===== config.mk =====
export PLATFORM = ihp-sg13g2
export DESIGN_NAME = seq_scan_ctrl
export DESIGN_NICKNAME = d
export VERILOG_FILES = /design/src/rtl/seq_scan_ctrl.sv
export SDC_FILE = /design/constraint.sdc
export NUM_CORES = 1
export LEC_CHECK = 0
export BUFFER_PORTS_ARGS = -buffer_cell sg13g2_buf_2
export CORE_MARGIN = 18
export CORE_UTILIZATION = 45
export CTS_BUF_LIST = sg13g2_buf_2 sg13g2_buf_4 sg13g2_buf_8
export DETAILED_ROUTE_END_ITERATION = 10
export PLACE_DENSITY = 0.67
export SYNTH_ARGS = -nofsm -noshare
export SYNTH_HDL_FRONTEND = slang
export SYNTH_SLANG_ARGS = --single-unit

===== constraint.sdc =====
create_clock -name clk -period 2.27 [get_ports clk]
set_clock_uncertainty 0.15 [all_clocks]
set_input_delay 0.454 -clock clk [delete_from_list [all_inputs] [get_ports clk]]
set_output_delay 0.454 -clock clk [all_outputs]
set_load 0.02 [all_outputs]

===== src/rtl/seq_scan_ctrl.sv =====
// Word-level wrapper around an overlapping "1101" Moore detector: accepts a
// word, scans it MSB-first one bit per clock, then returns match count and first-hit index.
module seq_scan_ctrl #(
  parameter int WIDTH = 8,
  parameter int CNT_W = $clog2(WIDTH + 1),
  parameter int POS_W = $clog2(WIDTH)
) (
  input  logic             clk,
  input  logic             rst,
  input  logic             in_valid,
  output logic             in_ready,
  input  logic [WIDTH-1:0] in_data,
  input  logic             in_cont,
  output logic             out_valid,
  input  logic             out_ready,
  output logic [CNT_W-1:0] out_count,
  output logic [POS_W-1:0] out_first
);

  typedef enum logic [1:0] {
    IDLE  = 2'd0,
    SHIFT = 2'd1,
    DONE  = 2'd2
  } ctrl_t;

  typedef enum logic [2:0] {
    S0 = 3'd0,
    S1 = 3'd1,
    S2 = 3'd2,
    S3 = 3'd3,
    S4 = 3'd4
  } det_t;

  localparam logic [POS_W-1:0] LAST_IDX = POS_W'(WIDTH - 1);

  ctrl_t            state_reg, state_next;
  det_t             det_reg, det_next, det_step;
  logic [WIDTH-1:0] shift_reg, shift_next;
  logic [POS_W-1:0] idx_reg, idx_next;
  logic [CNT_W-1:0] count_reg, count_next;
  logic [POS_W-1:0] first_reg, first_next;
  logic             hit_reg, hit_next;
  logic             scan_bit;

  assign scan_bit  = shift_reg[WIDTH-1];
  // Gated by rst so the producer never sees ready while reset is held.
  assign in_ready  = (state_reg == IDLE) && rst;
  assign out_valid = (state_reg == DONE);
  assign out_count = count_reg;
  assign out_first = first_reg;

  always_comb begin
    det_step = S0;
    case (det_reg)
      S0:      det_step = scan_bit ? S1 : S0;
      S1:      det_step = scan_bit ? S2 : S0;
      S2:      det_step = scan_bit ? S2 : S3;
      S3:      det_step = scan_bit ? S4 : S0;
      S4:      det_step = scan_bit ? S2 : S0;
      default: det_step = S0;
    endcase
  end

  always_comb begin
    state_next = state_reg;
    shift_next = shift_reg;
    idx_next   = idx_reg;
    count_next = count_reg;
    first_next = first_reg;
    hit_next   = hit_reg;
    // Detector state is held between words; an illegal encoding falls back to S0.
    case (det_reg)
      S0, S1, S2, S3, S4: det_next = det_reg;
      default:            det_next = S0;
    endcase

    case (state_reg)
      IDLE: begin
        if (in_valid && in_ready) begin
          state_next = SHIFT;
          shift_next = in_data;
          idx_next   = '0;
          count_next = '0;
          first_next = '0;
          hit_next   = 1'b0;
          if (!in_cont) det_next = S0;
        end
      end
      SHIFT: begin
        det_next   = det_step;
        shift_next = {shift_reg[WIDTH-2:0], 1'b0};
        idx_next   = idx_reg + 1'b1;
        if (det_step == S4) begin
          count_next = count_reg + 1'b1;
          if (!hit_reg) begin
            first_next = idx_reg;
            hit_next   = 1'b1;
          end
        end
        if (idx_reg == LAST_IDX) state_next = DONE;
      end
      DONE: begin
        if (out_ready) state_next = IDLE;
      end
      default: state_next = IDLE;
    endcase
  end

  always_ff @(posedge clk) begin
    if (!rst) begin
      state_reg <= IDLE;
      det_reg   <= S0;
      shift_reg <= '0;
      idx_reg   <= '0;
      count_reg <= '0;
      first_reg <= '0;
      hit_reg   <= 1'b0;
    end else begin
      state_reg <= state_next;
      det_reg   <= det_next;
      shift_reg <= shift_next;
      idx_reg   <= idx_next;
      count_reg <= count_next;
      first_reg <= first_next;
      hit_reg   <= hit_next;
    end
  end

endmodule


# Yosys cells after proc, flatten, opt, wreduce, memory -nomap -nowiden
# Cells that the tools add are included.
[classes] eq_ne=13 n_reduce_logical=11 muxes=26 add_sub_neg=2
[ops] op="3-bit two-way mux" n=7
[ops] op="3-bit one-hot mux with 2 select lines" n=3
[ops] op="8-bit one-hot mux with 2 select lines" n=1
[ops] op="3-bit one-hot mux with 4 select lines" n=1
[ops] op="3-bit equality test (second input constant)" n=3
[ops] op="2-bit two-way mux" n=4
[ops] op="4-bit two-way mux" n=2
[ops] op="8-bit two-way mux" n=1
[ops] op="4-bit one-hot mux with 2 select lines" n=1
[ops] op="3-bit by 2-bit equality test with 1-bit output (second input constant)" n=2
[ops] op="2-bit != test (second input constant)" n=3
[ops] op="2-bit one-hot mux with 3 select lines" n=1
[ops] op="3-bit AND reduction" n=2
[ops] op="5-bit OR reduction" n=1
[ops] op="4-bit by 1-bit adder with 4-bit output (second input constant)" n=1
[ops] op="1-bit two-way mux" n=4
[ops] op="2-bit by 1-bit != test with 1-bit output (second input constant)" n=2
[ops] op="4-bit AND reduction" n=1
[ops] op="3-bit by 1-bit adder with 3-bit output (second input constant)" n=1
[ops] op="3-bit by 1-bit equality test with 1-bit output (second input constant)" n=1
[ops] op="3-bit logical NOT" n=1
[ops] op="2-bit by 1-bit equality test with 1-bit output (second input constant)" n=1
[ops] op="2-bit equality test (second input constant)" n=1
[ops] op="1-bit logical AND" n=2
[ops] op="5 further kinds" n=5
[totals] reg_bits=24

# Logic depth before layout (Yosys ltp)
# Gate-level depths: netlist (run 1).
[depth] ltp_word=6 ltp_mapped=5 ltp_nobuf=4

# Worst setup path after synthesis (run 1)
# Ideal clock, no wire load.
[synth_path] path_type="input-to-output" startpoint="in rst" endpoint="out in_ready" path_slack_ns=0.984 required_time_ns=1.666 t_arrival_ns=0.682 stages=2 cell_sequence="nand2b_1 > nor2_1"
[synth_via] elab_chain_len=1
[synth_lines] item="start, declared" line_no="9" text="input logic rst,"
[synth_lines] item="1-bit logical AND" line_no="47" text="assign in_ready = (state_reg == IDLE) && rst;"
[synth_lines] item="end, declared" line_no="11" text="output logic in_ready,"
# No other way between the ends.

# Worst setup path after layout (run 1)
# Same ends and word-level chain as after synthesis.

==> results of run 1 <==
through the flow:
| step | util | cell area (um^2) |
|---|---|---|
| after floorplan | - | 2484 |
| after global placement | 0.5529 | 2673 |
| after detailed placement | 0.5529 | 2673 |
| after CTS | 0.5679 | 2745 |
| after global routing | 0.5679 | 2745 |
| final | 0.5679 | 2745 |
worst paths after layout:
| kind | cells past startpoint | slack [ps] | startpoint | endpoint |
|---|---|---|---|---|
| worst max-delay path | 5 | 690 | rst | in_ready |
| worst min-delay path | 2 | 150 | out_first[2] | out_first[2] |
| worst max register to register | 5 | 990 | state_reg[0] | shift_reg[3] |
| worst min register to register | 2 | 150 | out_first[2] | out_first[2] |
cell type report:
type	instances	area (um^2)	area share
Clock buffer	5	72.58	0.02644
Sequential cell	24	1176	0.4283
Multi-Input combinational cell	107	1061	0.3866
Timing Repair Buffer	27	234.1	0.08526
Tie cell	24	174.2	0.06345
Inverter	5	27.22	0.009914
power by group:
| group | switching, uW | internal, uW | total [uW] |
|---|---|---|---|
| Clock | 84.7 | 81.1 | 166 |
| Combinational | 35.3 | 26.7 | 62.1 |
| Sequential | 7.92 | 588 | 596 |
| Total | 128 | 696 | 824 |
layer usage:
| metal | GRT usage | routed length [um] | share of wire | up-vias |
|---|---|---|---|---|
| Metal1 | - | - | - | 587 |
| Metal3 | 0.07302 | 1552 | 0.40 | 16 |
| Metal4 | 0 | 76 | 0.020 | 0 |
| Metal2 | 0.1427 | 2239 | 0.58 | 450 |
| Metal5 | 0 | 0 | 0 | - |
cell families (layout without fill, tap and decap cells):
family                 after synthesis  after routing
AND/OR/NAND/NOR                     56             56
AO/OA/AOI/OAI                       41             41
flip-flops                          24             24
buffers and inverters               10             37
multiplexers                         7              7
XOR/XNOR                             3              3
other                                1             24
critical path, delay by kind of cell:
family / cells / cell delay [ps]
and+or+nand+nor: 2 / 190
buffers and inverters: 3 / 330
cell usage in the layout (no fill, tap or decap), types with 2 or more instances in the layout:
master    Yosys  layout
a21oi_1      17      17
buf_1         3       6
buf_2         1      21
buf_4         1       5
dfrbpq_1     24      24
inv_1         5       5
mux2_1        7       7
nand2_1      19      19
nand2b_1      9       9
nand3_1       4       4
nand4_1       2       2
nor2_1        5       5
nor2b_1       3       3
nor3_1        2       2
o21ai_1      21      21
or2_1         3       3
tiehi         1      24
xnor2_1       2       2
synth_stat cells:
library cell / count / share of area
inv_1: 5 / 0.012
nor2_1: 5 / 0.016
tiehi: 1 / 0.0031
a221oi_1: 1 / 0.0063
o21ai_1: 21 / 0.082
buf_2: 1 / 0.0039
nor2b_1: 3 / 0.012
nor2_2: 1 / 0.0047
or2_1: 3 / 0.012
a21oi_2: 1 / 0.0063
buf_4: 1 / 0.0063
xor2_1: 1 / 0.0063
or3_1: 1 / 0.0055
nand4_1: 2 / 0.0094
dfrbpq_1: 24 / 0.51
mux2_1: 7 / 0.055
nand3_1: 4 / 0.016
or4_1: 1 / 0.0063
and2_1: 1 / 0.0039
a21oi_1: 17 / 0.067
nor4_2: 1 / 0.0094
nand2b_1: 9 / 0.035
nor4_1: 1 / 0.0047
a22oi_1: 1 / 0.0047
nor2b_2: 1 / 0.0055
and3_1: 1 / 0.0055
nand2_1: 19 / 0.060
nand2b_2: 1 / 0.0063
buf_1: 3 / 0.0094
nor3_1: 2 / 0.0078
xnor2_1: 2 / 0.013
==> impl_metrics.env, run 1 <==
export IMPL_post_cts_setup_buffers=0
export IMPL_rsz0062_at_grt="no"
export IMPL_crit_type="in -> out"
export IMPL_worstPathCellList="buf_2 > buf_1 > nand2b_1 > nor2_1 > buf_2"
export IMPL_drc=0
export IMPL_min_period_ps=1585
export IMPL_antenna_cells=0
export IMPL_cp_required_ps=1670
export IMPL_syn_area_per_cell_um2=16.32
export IMPL_dr_first_iter_drc_count=43
export IMPL_cts_made_buffers=5
export IMPL_peakVddDrop_mv=2.741
export IMPL_ioPinCount=22
export IMPL_fin_cells=192
export IMPL_run_status="complete, no violations"
export IMPL_clkTransAtPathRegs_ps=40
export IMPL_die_w_um=107.8
export IMPL_vias=1053
export IMPL_largest_reg_flops=8
export IMPL_start_util=0.4794
export IMPL_max_stage_delay_ps=160
export IMPL_grt_antenna_before_repair=0
export IMPL_rows=18
export IMPL_syn_to_final_growth_pct=18.48
export IMPL_powerDensity_mw_per_mm2=300.1
export IMPL_max_slew_worst_pin_slew_ps=304.0
export IMPL_cts_tree="built"
export IMPL_synth_compound_area_frac=0.1660
export IMPL_htree_levels=2
export IMPL_cts_root_buf="buf_4"
export IMPL_crit_slowest_cell="buf_1"
export IMPL_ys_warn_count=1
export IMPL_max_cap_viol_count=0
export IMPL_hold_buffers=0
export IMPL_dp_hpwl_um=3124
export IMPL_first_global_vias=1094
export IMPL_fillerInstances=279
export IMPL_place_gp_congestion=0.4770
export IMPL_post_route_period_util=0.6981
export IMPL_drv_slew=0
export IMPL_synth_area_mux_share=0.05482
export IMPL_grt_max_degree=9
export IMPL_fin_ws_ps=685.3
export IMPL_final_hold_violation_count=0
export IMPL_dieArea_mm2=0.01161
export IMPL_start_kind="primary input"
export IMPL_synthCells=142
export IMPL_hold_slack_ps=145.0
export IMPL_max_freq_ghz=0.6311
export IMPL_synth_cell_types=31
export IMPL_ant_nets=0
export IMPL_wl_um=3868
export IMPL_synth_simple_area_share=0.2185
export IMPL_synthXorXnorAreaFrac=0.01879
export IMPL_core_mm2=0.004834
export IMPL_min_path_type="reg -> reg"
export IMPL_cellLeakagePower_uw=0.1403
export IMPL_finalSetupTns_ps=0
export IMPL_syn_area_mm2=0.002317
export IMPL_nNetsFinal=207
export IMPL_cp_max_fo=8
export IMPL_synth_comb_area_leader="simple AND/OR/NAND/NOR gates"
export IMPL_viasPerCell=5.484
export IMPL_pre_cts_slack_ps=698.1
export IMPL_io_buffers=21
export IMPL_cts_resized=0
export IMPL_tap_cells=0
export IMPL_relSlewSlack=0.8787
export IMPL_cts_buffer_depth=2
export IMPL_cp_data_arrival_time_ps=980
export IMPL_grtUsageTotal=0.05178
export IMPL_cts_sinks=24
export IMPL_drv_fanout=0
export IMPL_placed_cells=187
export IMPL_ys_seq_area_frac=0.5074
export IMPL_wl_per_cell_um=20.15
export IMPL_drt_pass1_iterations=4
export IMPL_grt_pass1_wl_um=6559
export IMPL_setup_viol=0
export IMPL_end_kind="primary output"
export IMPL_fin_total_pwr_uw=823.8
export IMPL_dieHeight_um=107.8
export IMPL_path_common_cell="buf_2"
export IMPL_overflow=0
export IMPL_clock_latency_ps=190
export IMPL_ys_seq_elements=24
export IMPL_drive_above_1_share=0.1615
No activity file was read; power rests on OpenSTA's default activity.
==> run 2: changes to the inputs <==
Settings changed: PLACE_DENSITY 0.67 to 0.69.
Clock period 2.27 ns to 1.3 ns, I/O delays scaled along.
==> run 2 against run 1 <==
  * Non-clock buffer count increased by 3
  * Critical path depth decreased by 1
  * Combinational power increased by 88%
  * Sequential cell count unchanged
  * Worst hold slack got worse by 40 ps
  * Die area unchanged
  * Sequential share of layout area decreased by 0.50 points
  * Via count increased by 3.1%
  * First-iteration DRC count increased by 42%
  * Worst setup slack got worse by 590 ps
  * Power increased by 76%
  * Critical endpoint unchanged
  * Largest cell class unchanged
  * Highest routed layer unchanged
==> impl_metrics.env, run 2 (synthesis results as in run 1) <==
export IMPL_r2r_cells=5
export IMPL_drv_slew=0
export IMPL_rsz0062_at_grt="no"
export IMPL_grt_antenna_before_repair=0
export IMPL_viasPerCell=5.569
export IMPL_htree_levels=2
export IMPL_dieArea_mm2=0.01161
export IMPL_overflow=0
export IMPL_place_gp_congestion=0.4730
export IMPL_tap_cells=0
export IMPL_wl_um=4000
export IMPL_cp_max_fo=5
export IMPL_fin_total_pwr_uw=1446
export IMPL_end_kind="primary output"
export IMPL_cellLeakagePower_uw=0.1394
export IMPL_ioPinCount=22
export IMPL_nNetsFinal=210
export IMPL_max_stage_delay_ps=200
export IMPL_antenna_cells=0
export IMPL_cp_required_ps=890
export IMPL_crit_type="reg -> out"
export IMPL_peakVddDrop_mv=6.198
export IMPL_cts_root_buf="buf_4"
export IMPL_post_cts_setup_buffers=0
export IMPL_whs_path_depth=2
export IMPL_grt_max_degree=9
export IMPL_run_status="complete, no violations"
export IMPL_crit_slowest_cell="dfrbpq_1"
export IMPL_max_cap_viol_count=0
export IMPL_core_mm2=0.004834
export IMPL_min_period_ps=1208
export IMPL_vias=1086
export IMPL_post_route_period_util=0.9289
export IMPL_wl_per_cell_um=20.51
export IMPL_finalSetupTns_ps=0
export IMPL_drc=0
export IMPL_io_buffers=21
export IMPL_cts_made_buffers=5
export IMPL_drt_pass1_iterations=4
export IMPL_worstPathCellList="buf_1 > nand2b_1 > nor2_1 > buf_2"
export IMPL_r2r_end="out_first[0]"
export IMPL_dp_hpwl_um=3241
export IMPL_rr_startpoint="state_reg[1]"
export IMPL_start_kind="flop"
export IMPL_cp_data_arrival_time_ps=800
export IMPL_start_util=0.4794
export IMPL_clock_latency_ps=190
export IMPL_dieHeight_um=107.8
export IMPL_die_w_um=107.8
export IMPL_fin_cells=195
export IMPL_cts_buffer_depth=2
export IMPL_largest_reg_flops=8
export IMPL_max_slew_worst_pin_slew_ps=319.5
export IMPL_r2r_setup_slack_ps=130
export IMPL_holdPathEnd="shift_reg[0]"
export IMPL_placed_cells=190
export IMPL_hold_buffers=0
export IMPL_drv_fanout=0
export IMPL_max_freq_ghz=0.8281
export IMPL_ant_nets=0
export IMPL_final_cell_mix="dfrbpq_1 (24), tiehi (24), buf_2 (22), o21ai_1 (21), nand2_1 (19)"
export IMPL_dr_first_iter_drc_count=61
export IMPL_min_path_type="in -> reg"
export IMPL_cts_tree="built"
export IMPL_first_global_vias=1138
export IMPL_grtUsageTotal=0.05353
export IMPL_powerDensity_mw_per_mm2=520.7
export IMPL_grt_pass1_wl_um=6782
export IMPL_syn_to_final_growth_pct=19.89
export IMPL_cts_sinks=24
export IMPL_drive_above_1_share=0.1744
export IMPL_rows=18
export IMPL_clkTransAtPathRegs_ps=40
export IMPL_worstHoldStart="rst"
export IMPL_relSlewSlack=0.8726
export IMPL_setup_viol=0
export IMPL_final_hold_violation_count=0
==> run 2: cell types whose count changed in the layout (fill, tap and decap cells not counted), sizes merged <==
cell | previous run | this run
buf | 32 | 35
==> run 2: worst max-delay path by stage <==
stage | start | to | slack (ps) | cells after the start
floorplan | in_valid | idx_reg[1] | 270 | 4
global placement | state_reg[1] | shift_reg[2] | 160 | 6
detailed placement | rst | out_first[0] | 120 | 5
CTS | state_reg[1] | in_ready | 90 | 4
global route | state_reg[1] | in_ready | 20 | 4
finish | state_reg[1] | in_ready | 90 | 4
==> run 2: worst max-delay path, delay by kind of cell, from the launching register on <==
family | cells | cell delay (ps)
and+or+nand+nor | 2 | 190
buffers and inverters | 2 | 220
DFF | 1 | 200
==> run 2: per-stage QoR <==
stage	utilization	worst slack, ps	cell area, um^2	hold WS (ps)
after floorplan	-	271.7	2484	122.4
after global placement	0.5593	155.5	2703	136.2
after detailed placement	0.5593	117.4	2703	141.2
after CTS	0.5743	94.68	2776	105.4
after global routing	0.5747	17.87	2778	110.8
final	0.5747	92.46	2778	105.3
==> run 2: cell type report <==
cell class              instances  area, um^2
fillers                       269        2056
flip-flops and latches         24        1176
repair buffers                 30       264.9
inverters                       5       27.22
tie cells                      24       174.2
clock buffers                   5       72.58
multi-input cells             107        1063
==> run 2: timing repair <==
item | 4_1_cts | 5_1_grt
endpoints found under the setup margin | 0 | 1
resized for setup | 0 | 1
hold endpoints to repair | 0 | 0
==> run 2: power breakdown <==
part	switching, uW	internal (uW)
combinational	66.3	50.6
sequential	11.3	1030
clock	150	142
total	228	1220
==> run 2: per-layer routing <==
metal   wire length, um  global-route usage  share of wire  up-vias
Metal3             1608             0.07754           0.40       13
Metal1                -                   -              -      597
Metal2             2327              0.1449           0.58      476
Metal4               65                   0          0.016        0
Metal5                0                   0              0        -
==> run 3: changes to the inputs <==
Settings changed: CORE_UTILIZATION 45 to 52, PLACE_DENSITY 0.69 to 0.79.
==> run 3 against run 2 <==
  * Utilization is 7.4 points higher
  * Die area fell by 9.1%
  * Via count rose by 7.1%
  * Fmax is 1.7% lower
  * Worst setup slack worse by 21 ps
  * Final cell count rose by 1.0%
  * Design area shrank 0.59%
  * Global-route usage up 0.67 points
  * Critical endpoint unchanged
==> impl_metrics.env, run 3 (synthesis results as in run 1) <==
export IMPL_nNetsFinal=212
export IMPL_post_route_period_util=0.9447
export IMPL_dr_first_iter_drc_count=88
export IMPL_ant_nets=0
export IMPL_crit_buf_inv=1
export IMPL_vias=1163
export IMPL_max_freq_ghz=0.8142
export IMPL_finalSetupTns_ps=0
export IMPL_path_delay_family="flip-flops"
export IMPL_use_metal4=0
export IMPL_holdPathEnd="state_reg[1]"
export IMPL_dp_hpwl_um=3395
export IMPL_max_cap_viol_count=0
export IMPL_peakVddDrop_mv=3.885
export IMPL_cts_root_buf="buf_2"
export IMPL_largest_reg_flops=8
export IMPL_r2r_cells=6
export IMPL_cellLeakagePower_uw=0.1035
export IMPL_rr_startpoint="state_reg[1]"
export IMPL_swShare=0.1633
export IMPL_regArea_mm2=0.001176
export IMPL_io_buffers=21
export IMPL_relSlewSlack=0.8719
export IMPL_grt_antenna_before_repair=0
export IMPL_max_slew_worst_pin_slew_ps=321.2
export IMPL_htree_levels=2
export IMPL_cp_data_arrival_time_ps=820
export IMPL_cts_resized=0
export IMPL_first_global_vias=1142
export IMPL_dieArea_mm2=0.01056
export IMPL_switchingPower_uw=224.0
export IMPL_hold_buffers=0
export IMPL_drc=0
export IMPL_dieHeight_um=102.8
export IMPL_start_util=0.5443
export IMPL_fin_cells=197
export IMPL_grt_pass1_wl_um=6940
export IMPL_die_w_um=102.8
export IMPL_cts_made_buffers=5
export IMPL_rsz0062_at_grt="no"
export IMPL_grt_max_degree=9
export IMPL_placed_cells=192
export IMPL_worstPathCellList="nand2b_1 > nor2_1 > buf_2"
export IMPL_antenna_cells=0
export IMPL_min_path_type="in -> reg"
export IMPL_overflow=0
export IMPL_end_kind="primary output"
export IMPL_drt_pass1_iterations=4
export IMPL_syn_to_final_growth_pct=19.19
export IMPL_core_mm2=0.004257
export IMPL_multi_input_area_mm2=0.001061
export IMPL_grt_busiest_layer="Metal2"
export IMPL_p_comb_frac=0.086
export IMPL_tap_cells=0
export IMPL_p_int_uw=1148
export IMPL_cts_buffer_depth=2
export IMPL_clkPwrFrac=0.162
export IMPL_drv_slew=0
export IMPL_crit_slowest_cell="dfrbpq_1"
export IMPL_ioPinCount=22
export IMPL_cts_tree="built"
export IMPL_use_metal2=0.1696
export IMPL_drv_fanout=0
export IMPL_r2r_setup_slack_ps=80
export IMPL_worstHoldStart="out_ready"
export IMPL_final_hold_violation_count=0
export IMPL_powerDensity_mw_per_mm2=496.9
export IMPL_post_cts_setup_buffers=0
export IMPL_min_period_ps=1228
export IMPL_clock_latency_ps=200
export IMPL_whs_path_depth=3
export IMPL_rows=17
export IMPL_place_gp_congestion=0.4683
export IMPL_metal3_usage=0.08356
export IMPL_cts_sinks=24
export IMPL_run_status="complete, no violations"
export IMPL_grtUsageTotal=0.06025
export IMPL_wl_um=4139
export IMPL_crit_type="reg -> out"
export IMPL_final_cell_mix="buf_2 (26), dfrbpq_1 (24), tiehi (24), o21ai_1 (21), nand2_1 (19)"
export IMPL_drive_above_1_share=0.1624
export IMPL_viasPerCell=5.904
export IMPL_wl_per_cell_um=21.01
export IMPL_max_stage_delay_ps=250
export IMPL_r2r_end="shift_reg[4]"
export IMPL_start_kind="flop"
export IMPL_final_util=0.6488
export IMPL_clkTransAtPathRegs_ps=70
export IMPL_setup_viol=0
export IMPL_pwr_share_seq=0.752
export IMPL_fillerInstances=228
export IMPL_final_common_cell="buf_2"
export IMPL_cp_max_fo=7
export IMPL_cp_required_ps=890
[run 3: worst max path at each step]
| stage | start | to | slack [ps] | cells past startpoint |
|---|---|---|---|---|
| final | state_reg[1] | in_ready | 70 | 3 |
| after global routing | state_reg[1] | shift_reg[4] | 4 | 6 |
| after detailed placement | rst | det_reg[0] | 110 | 5 |
| after global placement | rst | det_reg[0] | 140 | 5 |
| after CTS | state_reg[1] | in_ready | 70 | 3 |
| after floorplan | in_valid | idx_reg[1] | 270 | 4 |
[run 3: power by group through the flow]
stage | Clock (uW) | Sequential (uW) | Combinational, uW
floorplan | 0 | 1050 | 78.4
global placement | 0 | 1050 | 111
detailed placement | 0 | 1050 | 116
CTS | 229 | 1030 | 116
global route | 256 | 1030 | 133
finish | 222 | 1030 | 118
[run 3: metrics by stage]
stage,hold WS (ps),setup slack (ps),area (um^2),total power (uW)
global placement,133.6,138.7,2716,1161
CTS,109.6,72.62,2762,1376
finish,107.8,71.84,2762,1372
floorplan,122.4,271.7,2484,1127
detailed placement,140.8,108.5,2716,1166
global route,106.7,4.206,2762,1419
[run 3: metal layers]
metal | part of all wire | routed length [um] | vias up
Metal4 | 0.049 | 202 | 0
Metal3 | 0.39 | 1604 | 47
Metal1 | - | - | 597
Metal2 | 0.56 | 2332 | 519
Metal5 | 0 | 0 | -
[run 3: tightest hold or removal path: cells and delay by family]
family | cells | cell delay, ps
AO/OA/AOI/OAI | 1 | 50
buffers and inverters | 1 | 50
AND/OR/NAND/NOR | 1 | 60
[run 3: layout make-up]
type | instances | area share
Sequential cell | 24 | 0.4258
Tie cell | 24 | 0.06307
Clock buffer | 5 | 0.01643
Multi-Input combinational cell | 107 | 0.3844
Inverter | 5 | 0.009855
Timing Repair Buffer | 32 | 0.1005
